**config.mk**
```make
export PLATFORM = asap7
export DESIGN_NAME = kronos_if_fetch_flat
export DESIGN_NICKNAME = d
export VERILOG_FILES = /design/src/rtl/kronos_if_fetch_if.sv /design/src/rtl/kronos_if_fetch.sv /design/src/flat_wrapper.sv
export SDC_FILE = /design/constraint.sdc
export NUM_CORES = 1
export LEC_CHECK = 0
export BUFFER_PORTS_ARGS = -buffer_cell BUFx4_ASAP7_75t_R
export CORE_MARGIN = 1
export CORE_UTILIZATION = 35
export CORNER = BC
export DETAILED_ROUTE_END_ITERATION = 8
export GPL_TIMING_DRIVEN = 1
export SYNTH_ARGS = -nofsm -noshare
export SYNTH_HDL_FRONTEND = slang
export SYNTH_SLANG_ARGS = --single-unit
```
**constraint.sdc**
```tcl
# times in ps, capacitances in fF
create_clock -name clk -period 515 [get_ports clk]
set_clock_uncertainty 20 [all_clocks]
set_input_delay 103 -clock clk [delete_from_list [all_inputs] [get_ports clk]]
set_output_delay 103 -clock clk [all_outputs]
set_load 5 [all_outputs]
```
**src/rtl/kronos_if_fetch_if.sv**
```systemverilog
// Kronos IF-stage interface bundle.
// Groups the instruction bus, the execute-stage redirect and the IF/ID handshake that the
// fetch stage drives.
//   master : fetch stage side (drives instr_addr/instr_req, fetch/fetch_vld)
//   slave  : environment side (bus slave, execute redirect, decode consumer)
// Signals:
//   instr_addr[31:0], instr_req     fetch request, held stable until instr_ack
//   instr_ack, instr_data[31:0]     bus completion and fetched word
//   branch, branch_target[31:0]     one-cycle redirect strobe and its target
//   fetch (pipeIFID_t), fetch_vld   queue head {pc, ir} and its valid
//   fetch_rdy                       decode accepts the head
interface kronos_if_fetch_if;

  typedef struct packed {
    logic [31:0] pc;
    logic [31:0] ir;
  } pipeIFID_t;

  logic [31:0] instr_addr;
  logic        instr_req;
  logic        instr_ack;
  logic [31:0] instr_data;
  logic        branch;
  logic [31:0] branch_target;
  pipeIFID_t   fetch;
  logic        fetch_vld;
  logic        fetch_rdy;

  modport master (
    output instr_addr,
    output instr_req,
    input  instr_ack,
    input  instr_data,
    input  branch,
    input  branch_target,
    output fetch,
    output fetch_vld,
    input  fetch_rdy
  );

  modport slave (
    input  instr_addr,
    input  instr_req,
    output instr_ack,
    output instr_data,
    output branch,
    output branch_target,
    input  fetch,
    input  fetch_vld,
    output fetch_rdy
  );

endinterface

```
**src/rtl/kronos_if_fetch.sv**
```systemverilog
// Kronos RV32I instruction fetch stage.
// Masters the instruction bus, buffers up to two fetched words in a small queue and presents
// the head {pc, ir} to decode over a valid/ready handshake. A redirect from execute flushes
// the queue; a request already in flight is allowed to complete and its data is discarded
// (FLUSH state) before fetch restarts at the latest target.
// Ports:
//   clk  : core clock, rising edge
//   rst  : synchronous active-high reset
//   bus  : kronos_if_fetch_if.master (instruction bus, redirect, IF/ID handshake)
// Parameters:
//   BOOT_ADDR : first fetch address after reset, word aligned
module kronos_if_fetch #(
  parameter logic [31:0] BOOT_ADDR = 32'h0000_0000
) (
  input logic               clk,
  input logic               rst,
  kronos_if_fetch_if.master bus
);

  typedef enum logic [0:0] {StRun, StFlush} state_e;

  state_e      state_q, state_d;
  logic [31:0] pc_req_q, pc_req_d;
  logic [31:0] target_q, target_d;
  logic [1:0]  count_q, count_d;
  logic        wptr_q, wptr_d;
  logic        rptr_q, rptr_d;
  logic [31:0] pc_mem_q [2];
  logic [31:0] ir_mem_q [2];

  logic        instr_req;
  logic        fetch_vld;
  logic        push;
  logic        pop;
  logic [31:0] branch_addr;

  assign branch_addr = {bus.branch_target[31:2], 2'b00};

  // FSM state register
  always_ff @(posedge clk) begin
    if (rst) begin
      state_q <= StRun;
    end else begin
      state_q <= state_d;
    end
  end

  // FSM next state
  always_comb begin
    state_d = state_q;
    unique case (state_q)
      StRun: begin
        // A redirect with an unacknowledged request must wait for that request to finish.
        if (bus.branch && instr_req && !bus.instr_ack) begin
          state_d = StFlush;
        end
      end
      StFlush: begin
        if (bus.instr_ack) begin
          state_d = StRun;
        end
      end
      default: state_d = StRun;
    endcase
  end

  // FSM outputs: request while flushing or while the queue has room
  always_comb begin
    instr_req = 1'b0;
    if (!rst) begin
      instr_req = (state_q == StFlush) || (count_q < 2'd2);
    end
  end

  assign fetch_vld = (count_q != 2'd0);
  assign push      = instr_req && bus.instr_ack && (state_q == StRun) && !bus.branch;
  assign pop       = fetch_vld && bus.fetch_rdy && !bus.branch;

  // Datapath next state
  always_comb begin
    pc_req_d = pc_req_q;
    target_d = target_q;
    count_d  = count_q;
    wptr_d   = wptr_q;
    rptr_d   = rptr_q;
    if (bus.branch) begin
      count_d = 2'd0;
      wptr_d  = 1'b0;
      rptr_d  = 1'b0;
      // In FLUSH instr_req is always high, so this reduces to "ack this cycle".
      if (!instr_req || bus.instr_ack) begin
        pc_req_d = branch_addr;
      end else begin
        target_d = branch_addr;
      end
    end else if (state_q == StFlush) begin
      if (bus.instr_ack) begin
        pc_req_d = target_q;
      end
    end else begin
      if (push) begin
        pc_req_d = pc_req_q + 32'd4;
        wptr_d   = ~wptr_q;
      end
      if (pop) begin
        rptr_d = ~rptr_q;
      end
      count_d = count_q + {1'b0, push} - {1'b0, pop};
    end
  end

  always_ff @(posedge clk) begin
    if (rst) begin
      pc_req_q <= BOOT_ADDR;
      target_q <= BOOT_ADDR;
      count_q  <= 2'd0;
      wptr_q   <= 1'b0;
      rptr_q   <= 1'b0;
    end else begin
      pc_req_q <= pc_req_d;
      target_q <= target_d;
      count_q  <= count_d;
      wptr_q   <= wptr_d;
      rptr_q   <= rptr_d;
    end
  end

  // Queue storage needs no reset; count_q qualifies every entry.
  always_ff @(posedge clk) begin
    if (push && !rst) begin
      pc_mem_q[wptr_q] <= pc_req_q;
      ir_mem_q[wptr_q] <= bus.instr_data;
    end
  end

  assign bus.instr_addr = pc_req_q;
  assign bus.instr_req  = instr_req;
  assign bus.fetch_vld  = fetch_vld;
  assign bus.fetch      = {pc_mem_q[rptr_q], ir_mem_q[rptr_q]};

endmodule

```
**src/flat_wrapper.sv**
```systemverilog
// flat-port wrapper written by rule: the top's interface ports become plain ports
module kronos_if_fetch_flat 
#(
  parameter logic [31:0] BOOT_ADDR = 32'h0000_0000
)
  (clk, rst, bus_instr_addr, bus_instr_req, bus_instr_ack, bus_instr_data, bus_branch, bus_branch_target, bus_fetch, bus_fetch_vld, bus_fetch_rdy);
  kronos_if_fetch_if bus_i ();
  input logic clk;
  input logic rst;
  output wire logic [$bits(bus_i.instr_addr)-1:0] bus_instr_addr;
  output wire logic [$bits(bus_i.instr_req)-1:0] bus_instr_req;
  input wire logic [$bits(bus_i.instr_ack)-1:0] bus_instr_ack;
  input wire logic [$bits(bus_i.instr_data)-1:0] bus_instr_data;
  input wire logic [$bits(bus_i.branch)-1:0] bus_branch;
  input wire logic [$bits(bus_i.branch_target)-1:0] bus_branch_target;
  output wire logic [$bits(bus_i.fetch)-1:0] bus_fetch;
  output wire logic [$bits(bus_i.fetch_vld)-1:0] bus_fetch_vld;
  input wire logic [$bits(bus_i.fetch_rdy)-1:0] bus_fetch_rdy;
  assign bus_instr_addr = bus_i.instr_addr;
  assign bus_instr_req = bus_i.instr_req;
  assign bus_i.instr_ack = bus_instr_ack;
  assign bus_i.instr_data = bus_instr_data;
  assign bus_i.branch = bus_branch;
  assign bus_i.branch_target = bus_branch_target;
  assign bus_fetch = bus_i.fetch;
  assign bus_fetch_vld = bus_i.fetch_vld;
  assign bus_i.fetch_rdy = bus_fetch_rdy;
  kronos_if_fetch #(.BOOT_ADDR(BOOT_ADDR)) u_core (.clk(clk), .rst(rst), .bus(bus_i));
endmodule
```
==> results of run 1 <==
metrics by stage:
| stage | worst slack [ps] | power [µW] | std cells | instance area (µm²) |
|---|---|---|---|---|
| 2_1_floorplan | 235 | 1110 | 1076 | 134 |
| 3_5_place_dp | 119 | 1250 | 1310 | 150 |
| 5_1_grt | 107 | 1770 | 1340 | 155 |
| 6_report | 113 | 1720 | 1340 | 155 |
| 3_3_place_gp | 119 | 1240 | 1310 | 150 |
| 4_1_cts | 126 | 1730 | 1340 | 155 |
flip-flops by register name, summed over array words and instances, names as in the netlist, named ones only:
signal	flops
u_core.count_q	2
u_core.state_q	1
u_core.pc_mem_q	60
u_core.rptr_q	1
u_core.ir_mem_q	64
u_core.target_q	30
u_core.bus.instr_addr	30
u_core.wptr_q	1
cell families (layout without fill, tap and decap cells):
family / Yosys count / after routing
buffers and inverters: 194 / 314
flip-flops: 190 / 190
other: 1 / 4
AO/OA/AOI/OAI: 357 / 357
XOR/XNOR: 14 / 14
AND/OR/NAND/NOR: 317 / 317
worst reg2reg max path, stage by stage (launching register included):
cell and delay (ps):
DFFHQNx1 94, INVx2 59, AO21x1 35, AO22x1 71, AND2x2 48, OA211x2 30, AO21x1 16
area by class of cell:
| type | count | area (µm²) | area share, % |
|---|---|---|---|
| multi-input cells | 688 | 67.4 | 43.4 |
| flip-flops and latches | 190 | 55.4 | 35.7 |
| repair buffers | 175 | 17.8 | 11.5 |
| clock buffers | 25 | 5.09 | 3.27 |
| inverters | 109 | 4.80 | 3.09 |
| well taps | 144 | 4.20 | 2.70 |
| clock inverters | 5 | 0.481 | 0.310 |
| tie cells | 4 | 0.175 | 0.113 |
how the worst max path moves through the flow:
stage	startpoint	to	slack (ps)	cells after the start
after global placement	bus_branch	u_core.ir_mem_q[0][30]	119	8
after CTS	register	bus_fetch[29]	126	4
after floorplan	rst	u_core.wptr_q	235	6
after global routing	register	bus_fetch[5]	107	4
final	register	bus_fetch[23]	113	4
after detailed placement	bus_branch	u_core.ir_mem_q[0][4]	119	8
layer usage:
metal / global-route usage (%) / share of wire [%] / vias up
M1: - / - / 3821
M2: 20.1 / 45 / 5237
M3: 14.2 / 44 / 467
M4: 2.81 / 8.7 / 88
M5: 1.52 / 2.2 / 0
M6: 0 / 0 / 0
M7: 0 / 0 / -
synth_stat cells (3+ instances only):
cell and n:
AND2x2 14, AND3x1 43, AND4x1 4, AO21x1 123, AO221x1 7, AO32x1 6
AOI21x1 9, BUFx2 80, BUFx3 4, DFFHQNx1 190, INVx1 108, NAND2x1 137
NOR2x1 50, OA211x2 46, OA21x2 141, OAI21x1 17, OR2x2 10, OR3x1 35
OR4x1 11, OR5x1 6, XNOR2x1 3, XNOR2x2 11
power by group:
group          switching, µW  internal [µW]
logic                    225            266
registers               56.9            678
clock network            214            282
total                    496           1230
==> impl_metrics.tcl, run 1 <==
set metrics [dict create \
    hold_depth 1 \
    critPathBufInv 2 \
    worst-path-max-fanout 63 \
    cts_resized 0 \
    worst_hold_slack_ps 21.8 \
    wl_m2_um 1340 \
    initial_core_util_pct 35.3 \
    gp_congestion 0.538 \
    nNetsFinal 1254 \
    yosysTopAreaCell "DFFHQNx1" \
    grt_pass1_wl_um 4620 \
    fin_crit_sh_pct 78.0 \
    rr_worst_depth 6 \
    tightestPinTransition_ps 202 \
    synth_comb_area_leader "compound AO/OA/AOI/OAI gates" \
    die_h_um 21.6 \
    cts_sinks 190 \
    row_count 72 \
    slowest_delay_ps 80 \
    power.density_mw_per_mm2 11100 \
    die_x_um 21.6 \
    cap_violations 0 \
    period_minus_slack_ps 402 \
    synth.distinct_cells 35 \
    cpMaxStageDelayCell "DFFHQNx3" \
    io_buffer_count 160 \
    first_iter_violations 217 \
    core_area_um2 379 \
    yosys.area_share.simple_pct 21.3 \
    insertion_delay_ps 65 \
    post-cts-setup-buffers 0 \
    end_kind "output pin" \
    cp_top_family "flip-flops" \
    cts_tree "done" \
    clkTransAtPathRegs_ps 16 \
    grt_max_degree 66 \
    dr.pass1.iters 3 \
    final.fill_count 1905 \
    status "completed" \
    min_from "u_core.bus.instr_addr[25]" \
    path_class "reg2out" \
    drive_gt1_share_pct 36.5 \
    setup_viol 0 \
    grt_usage_pct 7.84 \
    yosys.area_share.xor_xnor_pct 1.71 \
    ant_nets 0 \
    cts_hold_buf 0 \
    synth.yosys.warnings 1 \
    ios 167 \
    wl_m4_um 259 \
    num_vias 9613 \
    syn_inst 1073 \
    tns_ps 0 \
    n_antenna_cell 0 \
    clock_path_buffers 2 \
    vias_per_cell 7.17 \
    drcViolationCount 0 \
    post-route-util_pct 41.0 \
    ys_seq_area_share_pct 41.4 \
    relSlewSlack_pct 36.8 \
    maxSlewViolCount 0 \
    routed_wl_um 2990 \
    ir_worst_vdd_mv 2.53 \
    final_common_cell "DFFHQNx1" \
    crit_path_start_kind "register" \
    ys_ff_latch 190 \
    clock.fmax_mhz 2490 \
    die_area_um2 464 \
    reg2reg_from "u_core.state_q" \
    worst_hold_path_type "reg2reg" \
    synth-compound-area-share_pct 27.3 \
    rsz0062_at_grt "false" \
    m3_length_um 1320 \
    holdPathEnd "u_core.bus.instr_addr[25]" \
    hold_violations 0 \
    synth_fa_ha_area_share_pct 0 \
    htree_levels 4 \
    wl_per_cell_um 2.23 \
    area_growth_pct 16.1 \
    grt_pass1_vias 8528 \
    final_cell_mix "DFFHQNx1 (189), BUFx4 (161), OA21x2 (141), NAND2x1 (135), AO21x1 (123)" \
    rrSetupSlack_ps 140 \
    r2r_end "u_core.bus.instr_addr[5]" \
    crit_chain "BUFx6f > NAND2x1 > OA21x2 > BUFx4" \
    syn_area_um2 134 \
    root_buffer "BUFx4" \
    grt_overflow_total 0 \
    p_leak_uw 0.0979 \
    syn_area_per_cell_um2 0.125 \
    ys_async_sr_fraction_pct 0 \
    cp.required_ps 392 \
    numCtsBuffers 17 \
    ys_top_cells_by_area "DFFHQNx1 (41%), OA21x2 (11%), NAND2x1 (9.0%), AO21x1 (8.0%), BUFx2 (4.4%)" \
    yosysTopAreaCellShare_pct 41.4 \
    ys.flop_type "DFFHQNx1" \
    hpwl_um 2040 \
    cp.arrival_ps 279 \
]
Power figures use the tool's default switching activity.
==> run 2, diff against run 1 <==
Clock period 515 ps to 405 ps, I/O delays scaled along.
==> impl_metrics.tcl, run 2 (same netlist as run 1, synthesis figures left out) <==
set metrics [dict create \
    status "completed" \
    relSlewSlack_pct 67.8 \
    drive_gt1_share_pct 37.0 \
    hpwl_um 2070 \
    die_h_um 21.6 \
    grt_pass1_wl_um 4630 \
    io_buffer_count 160 \
    rsz0062_at_grt "false" \
    path_class "reg2out" \
    post-cts-setup-buffers 0 \
    clock.fmax_mhz 2560 \
    cts_tree "done" \
    nNetsFinal 1261 \
    row_count 72 \
    place_ws_ps 82.3 \
    clkTransAtPathRegs_ps 15 \
    vias_per_cell 7.14 \
    first_iter_violations 202 \
    period_minus_slack_ps 390 \
    largest-register "u_core.ir_mem_q" \
    grt_usage_pct 7.90 \
    hold_violations 0 \
    final.fill_count 1946 \
    dr.pass1.iters 4 \
    maxSlewViolCount 0 \
    area_growth_pct 17.6 \
    cp.required_ps 304 \
    cts_resized 0 \
    power_uw 2260 \
    cts_sinks 190 \
    ant_nets 0 \
    fin_crit_sh_pct 96.4 \
    num_vias 9628 \
    final_cell_mix "DFFHQNx1 (189), BUFx4 (161), OA21x2 (141), NAND2x1 (135), AO21x1 (123)" \
    grt_pass1_vias 8651 \
    htree_levels 4 \
    cts_hold_buf 0 \
    clock_path_buffers 2 \
    setup_viol 0 \
    cp.arrival_ps 289 \
    ios 167 \
    top_regs "u_core.ir_mem_q: 64 flops, u_core.pc_mem_q: 60 flops" \
    tightestPinTransition_ps 103 \
    ir_worst_vdd_mv 3.33 \
    end_kind "output pin" \
    worst_hold_slack_ps 14.5 \
    root_buffer "BUFx4" \
    worst-path-max-fanout 49 \
    tns_ps 0 \
    crit_path_start_kind "register" \
    wl_per_cell_um 2.23 \
    insertion_delay_ps 66 \
    cap_violations 0 \
    drcViolationCount 0 \
    p_leak_uw 0.101 \
    finalWorstSetupSlack_ps 14.8 \
    core_area_um2 379 \
    grt_overflow_total 0 \
    gp_congestion 0.535 \
    post-route-util_pct 41.5 \
    grt_max_degree 53 \
    worst_hold_path_type "in2reg" \
    routed_wl_um 3000 \
    initial_core_util_pct 35.3 \
    n_antenna_cell 0 \
    largest_reg_flops 64 \
    power.density_mw_per_mm2 14300 \
    numCtsBuffers 17 \
    final_common_cell "DFFHQNx1" \
    die_x_um 21.6 \
    die_area_um2 464 \
]
## run 2: changes by cell type in the layout (fill, tap and decap cells not counted), sizes merged
cell  delta
BUF     +11
INV      -2
## run 2: layer usage
metal,routed length [µm],up-vias,GRT usage (%)
M6,0,0,0
M7,0,-,0
M3,1360,512,14.6
M1,-,3837,-
M4,298,90,3.21
M2,1270,5189,19.3
M5,72,0,1.61
## run 2: cell type report
| cell class | instances | area, µm² | share of cell area, % |
|---|---|---|---|
| tap | 144 | 4.20 | 2.67 |
| timing repair buffer | 182 | 19.0 | 12.0 |
| tie | 4 | 0.175 | 0.111 |
| multi-input combinational | 688 | 67.4 | 42.8 |
| sequential | 190 | 55.4 | 35.2 |
| inverter | 109 | 4.80 | 3.05 |
| clock buffer | 29 | 6.11 | 3.88 |
| clock inverter | 3 | 0.277 | 0.176 |
## run 2: through the flow
step,cell area [µm²],instances
4_1_cts,157,1349
3_3_place_gp,151,1317
6_report,157,1349
5_1_grt,157,1349
3_5_place_dp,151,1317
2_1_floorplan,134,1076
## run 2: path summary, 6_finish.rpt
path | startpoint | endpoint | slack, ps | depth (start not counted)
max | register | bus_fetch[5] | 15 | 4
min | bus_instr_data[13] | u_core.ir_mem_q[0][13] | 15 | 2
max reg2reg | u_core.bus.instr_addr[2] | u_core.bus.instr_addr[25] | 120 | 6
min reg2reg | u_core.bus.instr_addr[25] | u_core.bus.instr_addr[25] | 21 | 1
## run 2: worst max-delay path: stages, from the launching register on
cell and delay, ps:
DFFHQNx3 83, BUFx24 40, NAND2x1 21, OA21x2 18
BUFx4 21
## run 2: where the power goes
group          internal, µW  switching [µW]
logic                   338             287
registers               862            71.2
clock network           427             271
